==> src/rtl/bcd_pkg.sv <==
// Shared constants for the sequential binary-to-BCD converter:
// state encoding, digit width and the add-3 correction threshold.
package bcd_pkg;

    localparam logic [1:0] ST_IDLE  = 2'd0;
    localparam logic [1:0] ST_SHIFT = 2'd1;
    localparam logic [1:0] ST_DONE  = 2'd2;

    localparam int BCD_W = 4;

    // Digits at or above this value overflow past 9 when doubled,
    // so they receive +3 before the shift.
    localparam logic [BCD_W-1:0] ADD3_THRESH = 4'd5;

    typedef enum logic [1:0] {
        S_IDLE  = ST_IDLE,
        S_SHIFT = ST_SHIFT,
        S_DONE  = ST_DONE
    } state_t;

endpackage

==> src/rtl/bcd_digit_adj.sv <==
// Combinational add-3 correction for one BCD digit of the double-dabble scratch.
module bcd_digit_adj
    import bcd_pkg::*;
(
    input  logic [BCD_W-1:0] i_digit,
    output logic [BCD_W-1:0] o_digit
);

    // Pre-correct so that the following left shift carries into the next digit.
    always_comb begin
        o_digit = i_digit;
        if (i_digit >= ADD3_THRESH) begin
            o_digit = i_digit + 4'd3;
        end
    end

endmodule

==> src/rtl/bin_to_bcd_seq.sv <==
// Sequential binary-to-BCD converter (double dabble), one input bit per clock.
//
//  state   | meaning
//  --------+-------------------------------------------------------------
//  S_IDLE  | waiting for start; bcd_out/ovf hold the last result
//  S_SHIFT | adjust-and-shift BIN_W times, then publish result and pulse done
//  S_DONE  | done is high for this single cycle; returns to S_IDLE
//
// Bits carried out of the top digit are dropped, leaving the result modulo
// 10**DIGITS; any such carry sets ovf.
module bin_to_bcd_seq
    import bcd_pkg::*;
#(
    parameter int BIN_W  = 8,
    parameter int DIGITS = 3
) (
    input  logic                    clk,
    input  logic                    rst,
    input  logic                    start,
    input  logic [BIN_W-1:0]        bin_in,
    output logic                    busy,
    output logic                    done,
    output logic [BCD_W*DIGITS-1:0] bcd_out,
    output logic                    ovf
);

    localparam int SCR_W = BCD_W * DIGITS;
    localparam int CNT_W = $clog2(BIN_W + 1);

    state_t             r_state;
    logic [BIN_W-1:0]   r_bin;
    logic [SCR_W-1:0]   r_scr;
    logic [CNT_W-1:0]   r_cnt;
    logic               r_ovf_acc;
    logic [SCR_W-1:0]   r_bcd;
    logic               r_ovf;
    logic               r_done;

    state_t             w_state_nxt;
    logic [BIN_W-1:0]   w_bin_nxt;
    logic [SCR_W-1:0]   w_scr_nxt;
    logic [CNT_W-1:0]   w_cnt_nxt;
    logic               w_ovf_acc_nxt;
    logic [SCR_W-1:0]   w_bcd_nxt;
    logic               w_ovf_nxt;
    logic               w_done_nxt;
    logic [SCR_W-1:0]   w_adj;

    for (genvar g = 0; g < DIGITS; g++) begin : g_adj
        bcd_digit_adj u_adj (
            .i_digit (r_scr[g*BCD_W +: BCD_W]),
            .o_digit (w_adj[g*BCD_W +: BCD_W])
        );
    end

    // State and datapath registers; reset clears everything and aborts a conversion.
    always_ff @(posedge clk) begin
        if (rst) begin
            r_state   <= S_IDLE;
            r_bin     <= '0;
            r_scr     <= '0;
            r_cnt     <= '0;
            r_ovf_acc <= 1'b0;
            r_bcd     <= '0;
            r_ovf     <= 1'b0;
            r_done    <= 1'b0;
        end else begin
            r_state   <= w_state_nxt;
            r_bin     <= w_bin_nxt;
            r_scr     <= w_scr_nxt;
            r_cnt     <= w_cnt_nxt;
            r_ovf_acc <= w_ovf_acc_nxt;
            r_bcd     <= w_bcd_nxt;
            r_ovf     <= w_ovf_nxt;
            r_done    <= w_done_nxt;
        end
    end

    // Next-state and next-datapath decode; the counter runs down to a terminal count of zero.
    always_comb begin
        w_state_nxt   = r_state;
        w_bin_nxt     = r_bin;
        w_scr_nxt     = r_scr;
        w_cnt_nxt     = r_cnt;
        w_ovf_acc_nxt = r_ovf_acc;
        w_bcd_nxt     = r_bcd;
        w_ovf_nxt     = r_ovf;
        w_done_nxt    = 1'b0;
        case (r_state)
            S_IDLE: begin
                if (start) begin
                    w_bin_nxt     = bin_in;
                    w_scr_nxt     = '0;
                    w_ovf_acc_nxt = 1'b0;
                    w_cnt_nxt     = CNT_W'(BIN_W);
                    w_state_nxt   = S_SHIFT;
                end
            end
            S_SHIFT: begin
                if (r_cnt == '0) begin
                    w_bcd_nxt   = r_scr;
                    w_ovf_nxt   = r_ovf_acc;
                    w_done_nxt  = 1'b1;
                    w_state_nxt = S_DONE;
                end else begin
                    w_scr_nxt     = {w_adj[SCR_W-2:0], r_bin[BIN_W-1]};
                    w_bin_nxt     = r_bin << 1;
                    w_ovf_acc_nxt = r_ovf_acc | w_adj[SCR_W-1];
                    w_cnt_nxt     = r_cnt - CNT_W'(1);
                end
            end
            S_DONE: begin
                w_state_nxt = S_IDLE;
            end
            default: begin
                w_state_nxt = S_IDLE;
            end
        endcase
    end

    assign busy    = (r_state != S_IDLE);
    assign done    = r_done;
    assign bcd_out = r_bcd;
    assign ovf     = r_ovf;

endmodule

==> config.mk <==
export PLATFORM = ihp-sg13g2
export DESIGN_NAME = bin_to_bcd_seq
export DESIGN_NICKNAME = d
export VERILOG_FILES = /design/src/rtl/bcd_pkg.sv /design/src/rtl/bcd_digit_adj.sv /design/src/rtl/bin_to_bcd_seq.sv
export SDC_FILE = /design/constraint.sdc
export NUM_CORES = 1
export LEC_CHECK = 0
export ABC_AREA = 1
export BUFFER_PORTS_ARGS = -buffer_cell sg13g2_buf_2
export CAP_MARGIN = 25
export CELL_PAD_IN_SITES_DETAIL_PLACEMENT = 0
export CELL_PAD_IN_SITES_GLOBAL_PLACEMENT = 1
export CORE_MARGIN = 20
export CORE_UTILIZATION = 49
export CTS_CLUSTER_DIAMETER = 40
export DETAILED_ROUTE_END_ITERATION = 12
export PLACE_DENSITY_LB_ADDON = 0.08
export SYNTH_ARGS = -nofsm -noshare
export SYNTH_HDL_FRONTEND = slang
export SYNTH_SLANG_ARGS = --single-unit
==> constraint.sdc <==
create_clock -name clk -period 1.75 [get_ports clk]
set_input_delay 0.175 -clock clk [delete_from_list [all_inputs] [get_ports clk]]
set_output_delay 0.175 -clock clk [all_outputs]
set_load 0.005 [all_outputs]
==> key figures, run 1 <==
Outcome
  – Status: complete, no violations

Synth
  – XOR/XNOR Fraction of Synth Area: 0.00387
  – Post-synthesis simple-gate area fraction: 0.186
  – Synth cell types: 25
  – FF+latch count, synth: 41
  – Largest family of logic cells by synthesized area: compound AO/OA/AOI/OAI gates
  – Seq/Total Area, Yosys: 0.535
  – Dominant synthesized flop cell: dfrbpq_1
  – Post-synth top cells: dfrbpq_1 (41), a21oi_1 (35), nand2_1 (32)
  – Cell Area, Synth: 3750 sq um
  – Synthesis warning total: 1
  – Mux cell area share after synthesis: 0
  – Compound-Gate Fraction of Synth Area: 0.188
  – Mean area per synthesized cell: 16.0 sq um
  – Post-synth top area cell: dfrbpq_1
  – Synthesized instance count: 234
  – Synth area leaders: dfrbpq_1 (54%), a21oi_1 (8.5%), nand2_1 (6.2%), o21ai_1 (4.8%), nand3_1 (4.6%)
  – Most frequent cell after synthesis: dfrbpq_1
  – Share of the synthesized area in the top cell type: 0.535

Placement
  – IO buf count: 25
  – Detailed Place HPWL: 4400 um
  – Routability congestion estimate: 0.473
  – Setup WS pre-CTS: 0.532 ns

Power and ir drop
  – Power, Total: 0.00202 W
  – Max IR drop VDD: 2.56 mV
  – P_leak: 191 nW
  – PD cells: 460 nW/um^2

CTS
  – Clock-pin slew on the worst setup and hold paths: 0.04 ns
  – CTS Buf Count: 9
  – Root buffer cell: buf_4
  – Post-CTS Hold Fix Bufs: 0
  – Worst-Skew Late Latency: 0.23 ns
  – CTS tree: built
  – Post-CTS Setup Bufs: 0
  – CTS max path bufs: 2
  – H-tree depth: 3
  – Sink Count: 41
  – Post-cts sizing count: 0

Die
  – Die Span X: 128 um
  – Site Rows: 22
  – Placeable Area: 7220 sq um
  – Die Ht: 128 um
  – Starting Density: 0.519
  – Io pins: 26
  – Tap Count: 0
  – Die ar.: 16300 sq um

Global routing
  – Gr ovfl total: 0
  – Antenna violations before repair: 0
  – Overall Global Routing Usage: 0.0532
  – First-pass GRT wire length: 9730 um
  – Vias in the first global route: 1731
  – Largest net degree at the start of global routing: 9

Critical path
  – Crit. End Element: flip-flop
  – Crit Path Class: reg2reg
  – CP required: 1.85 ns
  – Worst-path maximum fanout: 8
  – Arrival @ worst endpoint: 1.34 ns
  – Worst setup SP type: flip-flop

Timing
  – Skew final: 0.00366 ns
  – Fin worst setup slack: 0.514 ns
  – Final worst-path cycle share: 0.706
  – Slew @ Worst Pin: 0.306 ns
  – Final setup vio count: 0
  – Fmax: 809 MHz
  – Final hold violation count: 0
  – Fin Setup TNS: 0 ns
  – Final max-slew violation count: 0
  – Min Tclk post-route: 1.24 ns
  – Rel. slew slack: 0.878
  – Unrepaired setup endpoints after global routing: no
  – Max-fanout violation count: 0

Worst hold path
  – Hold crit path type: in2reg

Route
  – DR vias: 1620
  – Final ANT Viol Nets: 0
  – Wirelength per Cell: 18.1 um
  – Post-Route WL: 5740 um
  – Drt initial violations: 44
  – Drt drc: 0
  – DR vias/cell: 5.09
  – First-pass DRT Iterations: 4

Final layout
  – Nets: 324
  – Fraction of layout cells with a size suffix above 1: 0.189
  – Fillers: 409
  – Ant. Diodes: 0
  – Area of the multi-input gates: 1420 sq um
  – Reg area: 2010 sq um
  – Area Overhead vs Synth: 17.1%

Flow run
  – Max Cap Viol: 0
## layout by cell type (no fill, tap or decap), drive strengths merged
| cell type | Yosys | layout |
|---|---|---|
| xnor2 | 1 | 1 |
| a21o | 6 | 6 |
| inv | 30 | 37 |
| nand2 | 43 | 43 |
| a221oi | 1 | 1 |
| tiehi | 1 | 41 |
| o21ai | 20 | 20 |
| nand3 | 19 | 19 |
| nor3 | 2 | 2 |
| nand2b | 2 | 2 |
| nor2b | 8 | 8 |
| nor2 | 6 | 6 |
| dfrbpq | 41 | 41 |
| buf | 11 | 48 |
| a21oi | 43 | 43 |
## state kept, by name, indices dropped and copies added, names as in the netlist
name       count
r_ovf_acc      1
r_cnt          4
r_state        2
ovf            1
r_scr         12
done           1
bcd_out       12
r_bin          8
## critical path, stage by stage (launching register included)
cell      delay [ns]
dfrbpq_1        0.22
nor3_2          0.15
nand2_2         0.07
nand2_2         0.07
nand2_2         0.11
buf_1           0.15
buf_1           0.16
o21ai_1         0.11
a21oi_1         0.06
## layer usage
| layer | up-vias | routed length, um | part of all wire | GRT usage |
|---|---|---|---|---|
| Metal1 | 922 | - | - | - |
| Metal4 | 0 | 82 | 0.014 | 0 |
| Metal3 | 21 | 2510 | 0.44 | 0.0806 |
| Metal5 | - | 0 | 0 | 0 |
| Metal2 | 677 | 3150 | 0.55 | 0.139 |
## report_power, final
| part | switching, W | internal (W) |
|---|---|---|
| clock network | 0.000217 | 0.000201 |
| registers | 0.0000249 | 0.00136 |
| logic | 0.000133 | 0.0000823 |
| total | 0.000374 | 0.00165 |
## stage by stage
stage	std cells	hold slack (ns)	cell area, sq um	util
after global routing	318	0.119	4390	0.608
after CTS	318	0.130	4390	0.608
after global placement	302	0.275	4230	0.585
after detailed placement	302	0.278	4230	0.585
after floorplan	274	0.272	4040	-
final	318	0.137	4390	0.608
## final cells by class
cell class,count,share of cell area
clock buffer,9,0.0297
timing repair buffer,39,0.0751
inverter,30,0.0388
tie,41,0.0677
sequential,41,0.457
clock inverter,7,0.00867
multi-input combinational,151,0.323
## kinds of logic after synthesis
group / count (synthesis)
compound gates: 70
xor+xnor: 1
buf+inv: 41
flops: 41
simple gates: 80
other cells: 1
## worst paths after layout
path | to | depth (start not counted) | startpoint | slack (ns)
setup / recovery | r_bin[1] | 8 | r_cnt[0] | 0.51
hold reg to reg | bcd_out[8] | 2 | bcd_out[8] | 0.29
setup reg to reg | r_bin[1] | 8 | r_cnt[0] | 0.51
hold / removal | r_bin[0] | 3 | bin_in[0] | 0.14
Power figures use the tool's default switching activity.
==> inputs of run 2 (changes only) <==
--- a/config.mk
+++ b/config.mk
@@ -5,13 +5,13 @@
 export SDC_FILE = /design/constraint.sdc
 export NUM_CORES = 1
 export LEC_CHECK = 0
-export ABC_AREA = 1
+export ABC_AREA = 0
 export BUFFER_PORTS_ARGS = -buffer_cell sg13g2_buf_2
 export CAP_MARGIN = 25
 export CELL_PAD_IN_SITES_DETAIL_PLACEMENT = 0
 export CELL_PAD_IN_SITES_GLOBAL_PLACEMENT = 1
 export CORE_MARGIN = 20
-export CORE_UTILIZATION = 49
+export CORE_UTILIZATION = 42
 export CTS_CLUSTER_DIAMETER = 40
 export DETAILED_ROUTE_END_ITERATION = 12
 export PLACE_DENSITY_LB_ADDON = 0.08
==> constraint.sdc (replaced) <==
create_clock -name clk -period 1.05 [get_ports clk]
set_input_delay 0.105 -clock clk [delete_from_list [all_inputs] [get_ports clk]]
set_output_delay 0.105 -clock clk [all_outputs]
set_load 0.005 [all_outputs]
==> run 2 against run 1 <==
Effect of this change: power grew 61%; sequential power grew 59%; first-iteration DRC count grew 84%; combinational power grew 61%; flip-flop and latch count is the same; via count grew 6.4%; design area grew 6.4%; hold slack lost 0.095 ns; clock power grew 68%; die area grew 11%; count of clock-buffer cells in the layout is the same; area after synthesis shrank 1.0%; largest cell class unchanged.
==> key figures, run 2 <==
Outcome
  – Status: complete, no violations (unchanged)

Route
  – DR vias: 1724 (was 1620)
  – Drt initial violations: 81 (was 44)
  – Routed wl Metal3: 2810 um (was 2510 um)
  – DR vias/cell: 5.24 (was 5.09)
  – Final ANT Viol Nets: 0 (unchanged)
  – Highest Signal Layer: Metal4 (unchanged)
  – Post-Route WL: 6730 um (was 5740 um)
  – Metal2 wire length: 3720 um (was 3150 um)
  – First-pass DRT Iterations: 4 (unchanged)
  – Metal4 Wirelength: 207 um (was 82 um)
  – Drt drc: 0 (unchanged)
  – Wirelength per Cell: 20.5 um (was 18.1 um)

Die
  – Die Span X: 134 um (was 128 um)
  – Site Rows: 24 (was 22)
  – Placeable Area: 8490 sq um (was 7220 sq um)
  – Starting Density: 0.437 (was 0.519)
  – Die ar.: 18000 sq um (was 16300 sq um)
  – Io pins: 26 (unchanged)
  – Tap Count: 0 (unchanged)
  – Die Ht: 134 um (was 128 um)

CTS
  – Worst-Skew Late Latency: 0.23 ns (about the same)
  – Sink Count: 41 (unchanged)
  – CTS Buf Count: 9 (unchanged)
  – Post-CTS Hold Fix Bufs: 0 (unchanged)
  – Root buffer cell: buf_4 (unchanged)
  – CTS tree: built (unchanged)
  – CTS max path bufs: 2 (unchanged)
  – Clock-pin slew on the worst setup and hold paths: 0.05 ns (was 0.04 ns)
  – H-tree depth: 3 (unchanged)

Timing
  – Skew final: 0.00325 ns (was 0.00366 ns)
  – Slew @ Worst Pin: 0.273 ns (was 0.306 ns)
  – Min Tclk post-route: 1.05 ns (was 1.24 ns)
  – Final hold violation count: 0 (unchanged)
  – Max-fanout violation count: 0 (unchanged)
  – Rel. slew slack: 0.891 (was 0.878)
  – Final hold slack: 0.0425 ns (was 0.137 ns)
  – Final setup vio count: 0 (unchanged)
  – Fmax: 957 MHz (was 809 MHz)
  – Unrepaired setup endpoints after global routing: yes (was no)
  – Final max-slew violation count: 0 (unchanged)
  – Final worst-path cycle share: 0.996 (was 0.706)

Final layout
  – Fraction of layout cells with a size suffix above 1: 0.204 (was 0.189)
  – Reg area: 2010 sq um (about the same)
  – Fillers: 505 (was 409)
  – Ant. Diodes: 0 (unchanged)
  – Nets: 335 (was 324)
  – Area of the multi-input gates: 1560 sq um (was 1420 sq um)
  – Area Overhead vs Synth: 25.9% (was 17.1%)
  – Utilization after layout: 0.551 (was 0.608)
  – Commonest cells after routing, fill and taps aside: tiehi (41), dfrbpq_1 (38), nand2_1 (36) (was dfrbpq_1 (41), tiehi (41), inv_1 (35), a21oi_1 (35), nand2_1 (32))
  – Most common cell after layout, fill and taps aside: tiehi

Global routing
  – Largest net degree at the start of global routing: 9 (unchanged)
  – Gr ovfl total: 0 (unchanged)
  – First-pass GRT wire length: 10300 um (was 9730 um)
  – Antenna violations before repair: 0 (unchanged)
  – Vias in the first global route: 1688 (was 1731)
  – Overall Global Routing Usage: 0.0529 (was 0.0532)

Critical path
  – Crit. End Element: flip-flop (unchanged)
  – Reg-to-Reg Start: r_cnt[0] (unchanged)
  – Critical R2R Capture: r_bin[2] (was r_bin[1])
  – Arrival @ worst endpoint: 1.15 ns (was 1.34 ns)
  – Worst-path maximum fanout: 8 (unchanged)
  – CP required: 1.16 ns (was 1.85 ns)
  – Worst setup SP type: flip-flop (unchanged)
  – R2R Setup Slk: 0.005 ns (was 0.51 ns)
  – Critical Path Start: r_cnt[0] (unchanged)
  – Crit Path Class: reg2reg (unchanged)
  – Worst R2R Path Depth: 5 (was 8)

Synth
  – Post-synth top area cell: dfrbpq_1 (unchanged)
  – Seq/Total Area, Yosys: 0.541 (was 0.535)
  – Synth area leaders: dfrbpq_1 (54%), a21oi_1 (9.3%), nand2_1 (7.8%), o21ai_1 (3.7%), nand3_1 (3.2%) (was dfrbpq_1 (54%), a21oi_1 (8.5%), nand2_1 (6.2%), o21ai_1 (4.8%), nand3_1 (4.6%))
  – Dominant synthesized flop cell: dfrbpq_1 (unchanged)
  – Synthesis warning total: 1 (unchanged)
  – Share of the synthesized area in the top cell type: 0.541 (was 0.535)
  – Synth cell types: 27 (was 25)
  – Mean area per synthesized cell: 16.9 sq um (was 16.0 sq um)
  – FF+latch count, synth: 41 (unchanged)
  – Synthesized instance count: 220 (was 234)
  – Post-synth top cells: dfrbpq_1 (41), nand2_1 (40), a21oi_1 (38) (was dfrbpq_1 (41), a21oi_1 (35), nand2_1 (32))
  – Most frequent cell after synthesis: dfrbpq_1 (unchanged)
  – Cell Area, Synth: 3710 sq um (was 3750 sq um)

Worst hold path
  – Hold Startpoint: rst (was bin_in[0])
  – Hold crit path type: in2reg (unchanged)
  – Worst hold path endpoint: bcd_out[9] (was r_bin[0])
  – Hold Crit Depth: 2 (was 3)

Power and ir drop
  – PD cells: 696 nW/um^2 (was 460 nW/um^2)
  – Max IR drop VDD: 5.81 mV (was 2.56 mV)
  – P_leak: 253 nW (was 191 nW)

Flow run
  – Max Cap Viol: 0 (unchanged)

Placement
  – Detailed Place HPWL: 4770 um (was 4400 um)
  – IO buf count: 25 (unchanged)
  – Routability congestion estimate: 0.477 (was 0.473)
-- run 2: changes by cell type after synthesis, sizes merged, moves of 4 or more --
cell / delta
nor2b: -4
nor4: +5
o21ai: -5
mux2: +6
a21oi: -5
nor3: +4
a21o: -6
inv: -26
nand2b: +7
nand3: -6
nor2: +5
-- run 2: cells by family after synthesis --
kind of cell / count (synthesis) / share of synthesized area
buffers and inverters: 17 / 0.0498
AO/OA/AOI/OAI: 58 / 0.148
AND/OR/NAND/NOR: 93 / 0.214
multiplexers: 6 / 0.0293
flip-flops: 41 / 0.541
XOR/XNOR: 4 / 0.0156
other: 1 / 0.00195
-- run 2: worst max-delay path, stage by stage, from the launching register on --
cell and delay [ns]:
dfrbpq_2 0.21, or4_1 0.22, a22oi_1 0.17, buf_2 0.17
nand2b_1 0.10, a21oi_2 0.06
-- run 2: area by class of cell --
class / count / share of cell area
sequential: 41 / 0.431
multi-input combinational: 161 / 0.334
timing repair buffer: 66 / 0.131
tie: 41 / 0.0636
clock buffer: 9 / 0.0279
clock inverter: 7 / 0.00815
inverter: 4 / 0.00466
-- run 2: where the power goes --
group	switching [W]	internal [W]
Clock	0.000366	0.000335
Sequential	0.0000303	0.00218
Combinational	0.000183	0.000164
-- run 2: how the worst max path moves through the flow --
stage,to,cells after the start,slack [ns]
3_5_place_dp,r_bin[2],5,-0.04
2_1_floorplan,r_scr[11],6,0.08
4_1_cts,r_scr[11],5,0.0006
6_report,r_bin[2],5,0.005
5_1_grt,r_scr[7],5,-0.07
3_3_place_gp,r_bin[5],5,-0.008
-- run 2: layer usage --
layer / global-route usage / vias to the layer above
Metal5: 0 / -
Metal4: 0 / 0
Metal3: 0.0745 / 30
Metal1: - / 969
Metal2: 0.146 / 725
-- run 2: metrics by stage --
stage | TNS [ns] | power, W | cells | cell area [sq um] | setup slack [ns]
finish | 0 | 0.00326 | 329 | 4680 | 0.00470
global route | -0.574 | 0.00338 | 329 | 4680 | -0.0688
floorplan | 0 | 0.00243 | 260 | 4000 | 0.0784
CTS | 0 | 0.00322 | 318 | 4490 | 0.000559
detailed placement | -0.194 | 0.00251 | 299 | 4290 | -0.0355
global placement | -0.00775 | 0.00251 | 299 | 4290 | -0.00775
-- run 2: repair_timing --
action	in CTS	in global routing
setup buffers	3	11
pin swaps	2	15
gates resized for setup	5	22
endpoints found under the setup margin	19	36
==> inputs of run 3 (changes only) <==
--- a/config.mk
+++ b/config.mk
@@ -12,6 +12,7 @@
 export CELL_PAD_IN_SITES_GLOBAL_PLACEMENT = 1
 export CORE_MARGIN = 20
 export CORE_UTILIZATION = 42
+export CTS_BUF_LIST = sg13g2_buf_8 sg13g2_buf_16
 export CTS_CLUSTER_DIAMETER = 40
 export DETAILED_ROUTE_END_ITERATION = 12
 export PLACE_DENSITY_LB_ADDON = 0.08
==> run 3 against run 2 <==
Effect of this change: clock power is 53% higher; global-route usage hardly changed; register-to-register slack better by 0.02 ns; critical endpoint unchanged; final cell count is 2.1% lower; combinational power is 6.9% lower; largest power group unchanged.
==> key figures, run 3 (synthesis results as in run 2) <==
CTS
  – CTS tree: built (unchanged)
  – CTS max path bufs: 2 (unchanged)
  – H-tree depth: 3 (unchanged)
  – Root buffer cell: buf_8 (was buf_4)
  – Worst-Skew Late Latency: 0.17 ns (was 0.23 ns)
  – CTS Buf Count: 9 (unchanged)
  – Clock-pin slew on the worst setup and hold paths: 0.03 ns (was 0.05 ns)
  – Sink Count: 41 (unchanged)

Die
  – Io pins: 26 (unchanged)
  – Die ar.: 18000 sq um (unchanged)
  – Tap Count: 0 (unchanged)
  – Starting Density: 0.437 (unchanged)
  – Die Ht: 134 um (unchanged)
  – Die Span X: 134 um (unchanged)
  – Site Rows: 24 (unchanged)
  – Placeable Area: 8490 sq um (unchanged)

Global routing
  – First-pass GRT wire length: 10300 um (about the same)
  – Overall Global Routing Usage: 0.0529 (about the same)
  – Vias in the first global route: 1695 (was 1688)
  – Largest net degree at the start of global routing: 9 (unchanged)
  – Gr ovfl total: 0 (unchanged)
  – Antenna violations before repair: 0 (unchanged)

Placement
  – IO buf count: 25 (unchanged)
  – Routability congestion estimate: 0.477 (unchanged)
  – Setup WS pre-CTS: -0.0355 ns (unchanged)
  – Detailed Place HPWL: 4770 um (unchanged)
  – Placed Instance Area: 4290 sq um (unchanged)

Timing
  – Final max-slew violation count: 0 (unchanged)
  – Fmax: 978 MHz (was 957 MHz)
  – Final hold slack: 0.102 ns (was 0.0425 ns)
  – Skew final: 0.00113 ns (was 0.00325 ns)
  – Final setup vio count: 0 (unchanged)
  – Unrepaired setup endpoints after global routing: yes (unchanged)
  – Max-fanout violation count: 0 (unchanged)
  – Rel. slew slack: 0.888 (was 0.891)
  – Slew @ Worst Pin: 0.282 ns (was 0.273 ns)
  – Min Tclk post-route: 1.02 ns (was 1.05 ns)
  – Final worst-path cycle share: 0.974 (was 0.996)
  – Final hold violation count: 0 (unchanged)
  – Fin worst setup slack: 0.0277 ns (was 0.00470 ns)

Final layout
  – Area of the multi-input gates: 1550 sq um (was 1560 sq um)
  – Reg area: 2020 sq um (was 2010 sq um)
  – Fraction of layout cells with a size suffix above 1: 0.189 (was 0.204)
  – Nets: 328 (was 335)
  – Most common cell after layout, fill and taps aside: tiehi (unchanged)
  – Post-route cell area: 4690 sq um (was 4680 sq um)
  – Commonest cells after routing, fill and taps aside: tiehi (41), nand2_1 (37), dfrbpq_1 (37) (was tiehi (41), dfrbpq_1 (38), nand2_1 (36))
  – Utilization after layout: 0.553 (was 0.551)
  – Fillers: 504 (was 505)
  – Ant. Diodes: 0 (unchanged)
  – Area Overhead vs Synth: 26.4% (was 25.9%)

Critical path
  – Worst-path maximum fanout: 8 (unchanged)
  – Crit Path Class: reg2reg (unchanged)
  – Bufs and invs on worst path: 1 (unchanged)
  – Crit path max-delay family: simple AND/OR/NAND/NOR gates (unchanged)
  – Slowest stage cell, crit path: or4_1 (unchanged)
  – Arrival @ worst endpoint: 1.07 ns (was 1.15 ns)
  – CP cell instances: or4_1 > a22oi_1 > buf_2 > nand2b_1 > a21oi_2 (unchanged)
  – Reg-to-Reg Start: r_cnt[0] (unchanged)
  – Critical Path Start: r_cnt[0] (unchanged)
  – CP peak stage delay: 0.22 ns (about the same)
  – Crit. End Element: flip-flop (unchanged)
  – Worst setup SP type: flip-flop (unchanged)
  – CP required: 1.10 ns (was 1.16 ns)

Route
  – Final ANT Viol Nets: 0 (unchanged)
  – First-pass DRT Iterations: 4 (unchanged)
  – Post-Route WL: 6570 um (was 6730 um)
  – Drt drc: 0 (unchanged)
  – Wirelength per Cell: 20.4 um (was 20.5 um)
  – DR vias: 1699 (was 1724)
  – Drt initial violations: 86 (was 81)
  – DR vias/cell: 5.28 (was 5.24)

Power and ir drop
  – Max IR drop VDD: 9.75 mV (was 5.81 mV)
  – P_leak: 255 nW (was 253 nW)
  – PD cells: 769 nW/um^2 (was 696 nW/um^2)

Outcome
  – Status: complete, no violations (unchanged)

Worst hold path
  – Hold Startpoint: rst (unchanged)
  – Hold crit path type: in2reg (unchanged)

Flow run
  – Max Cap Viol: 0 (unchanged)
==> run 3: layer usage <==
| layer | track usage | wire length [um] |
|---|---|---|
| Metal5 | 0 | 0 |
| Metal4 | 0 | 56 |
| Metal3 | 0.0753 | 2710 |
| Metal2 | 0.145 | 3800 |
==> run 3: area by class of cell <==
type                            count  share of cell area
Multi-Input combinational cell    161               0.330
Inverter                            4             0.00464
Tie cell                           41              0.0634
Clock inverter                      7             0.00812
Timing Repair Buffer               59               0.119
Clock buffer                        9              0.0452
Sequential cell                    41               0.429
==> run 3: worst paths after layout <==
kind	cells past startpoint	slack (ns)	endpoint
min	2	0.10	bcd_out[9]
max	5	0.03	r_bin[2]
max reg2reg	5	0.03	r_bin[2]
min reg2reg	2	0.29	r_ovf_acc
==> run 3: worst register-to-register path: stages (launching register included) <==
cell and delay (ns):
dfrbpq_2 0.20, or4_1 0.22, a22oi_1 0.17, buf_2 0.17
nand2b_1 0.10, a21oi_2 0.05
==> run 3: report_power, final <==
group | total [W] | internal (W) | switching [W]
Clock | 0.00107 | 0.000649 | 0.000423
Combinational | 0.000323 | 0.000149 | 0.000175
Sequential | 0.00222 | 0.00219 | 0.0000300
Total | 0.00361 | 0.00298 | 0.000628
==> run 3: timing repair <==
action | CTS | global route
gates resized for setup | 4 | 16
pin swaps | 2 | 14
setup buffers | 1 | 6
hold buffers | 0 | 0
hold endpoints to repair | 0 | 0
endpoints found under the setup margin | 17 | 27
==> run 3: metrics by stage <==
stage	total power [W]	cells	setup TNS [ns]
3_3_place_gp	0.00251	299	-0.00775
4_1_cts	0.00360	316	0
5_1_grt	0.00373	322	-0.604
6_report	0.00361	322	0
3_5_place_dp	0.00251	299	-0.194
2_1_floorplan	0.00243	260	0
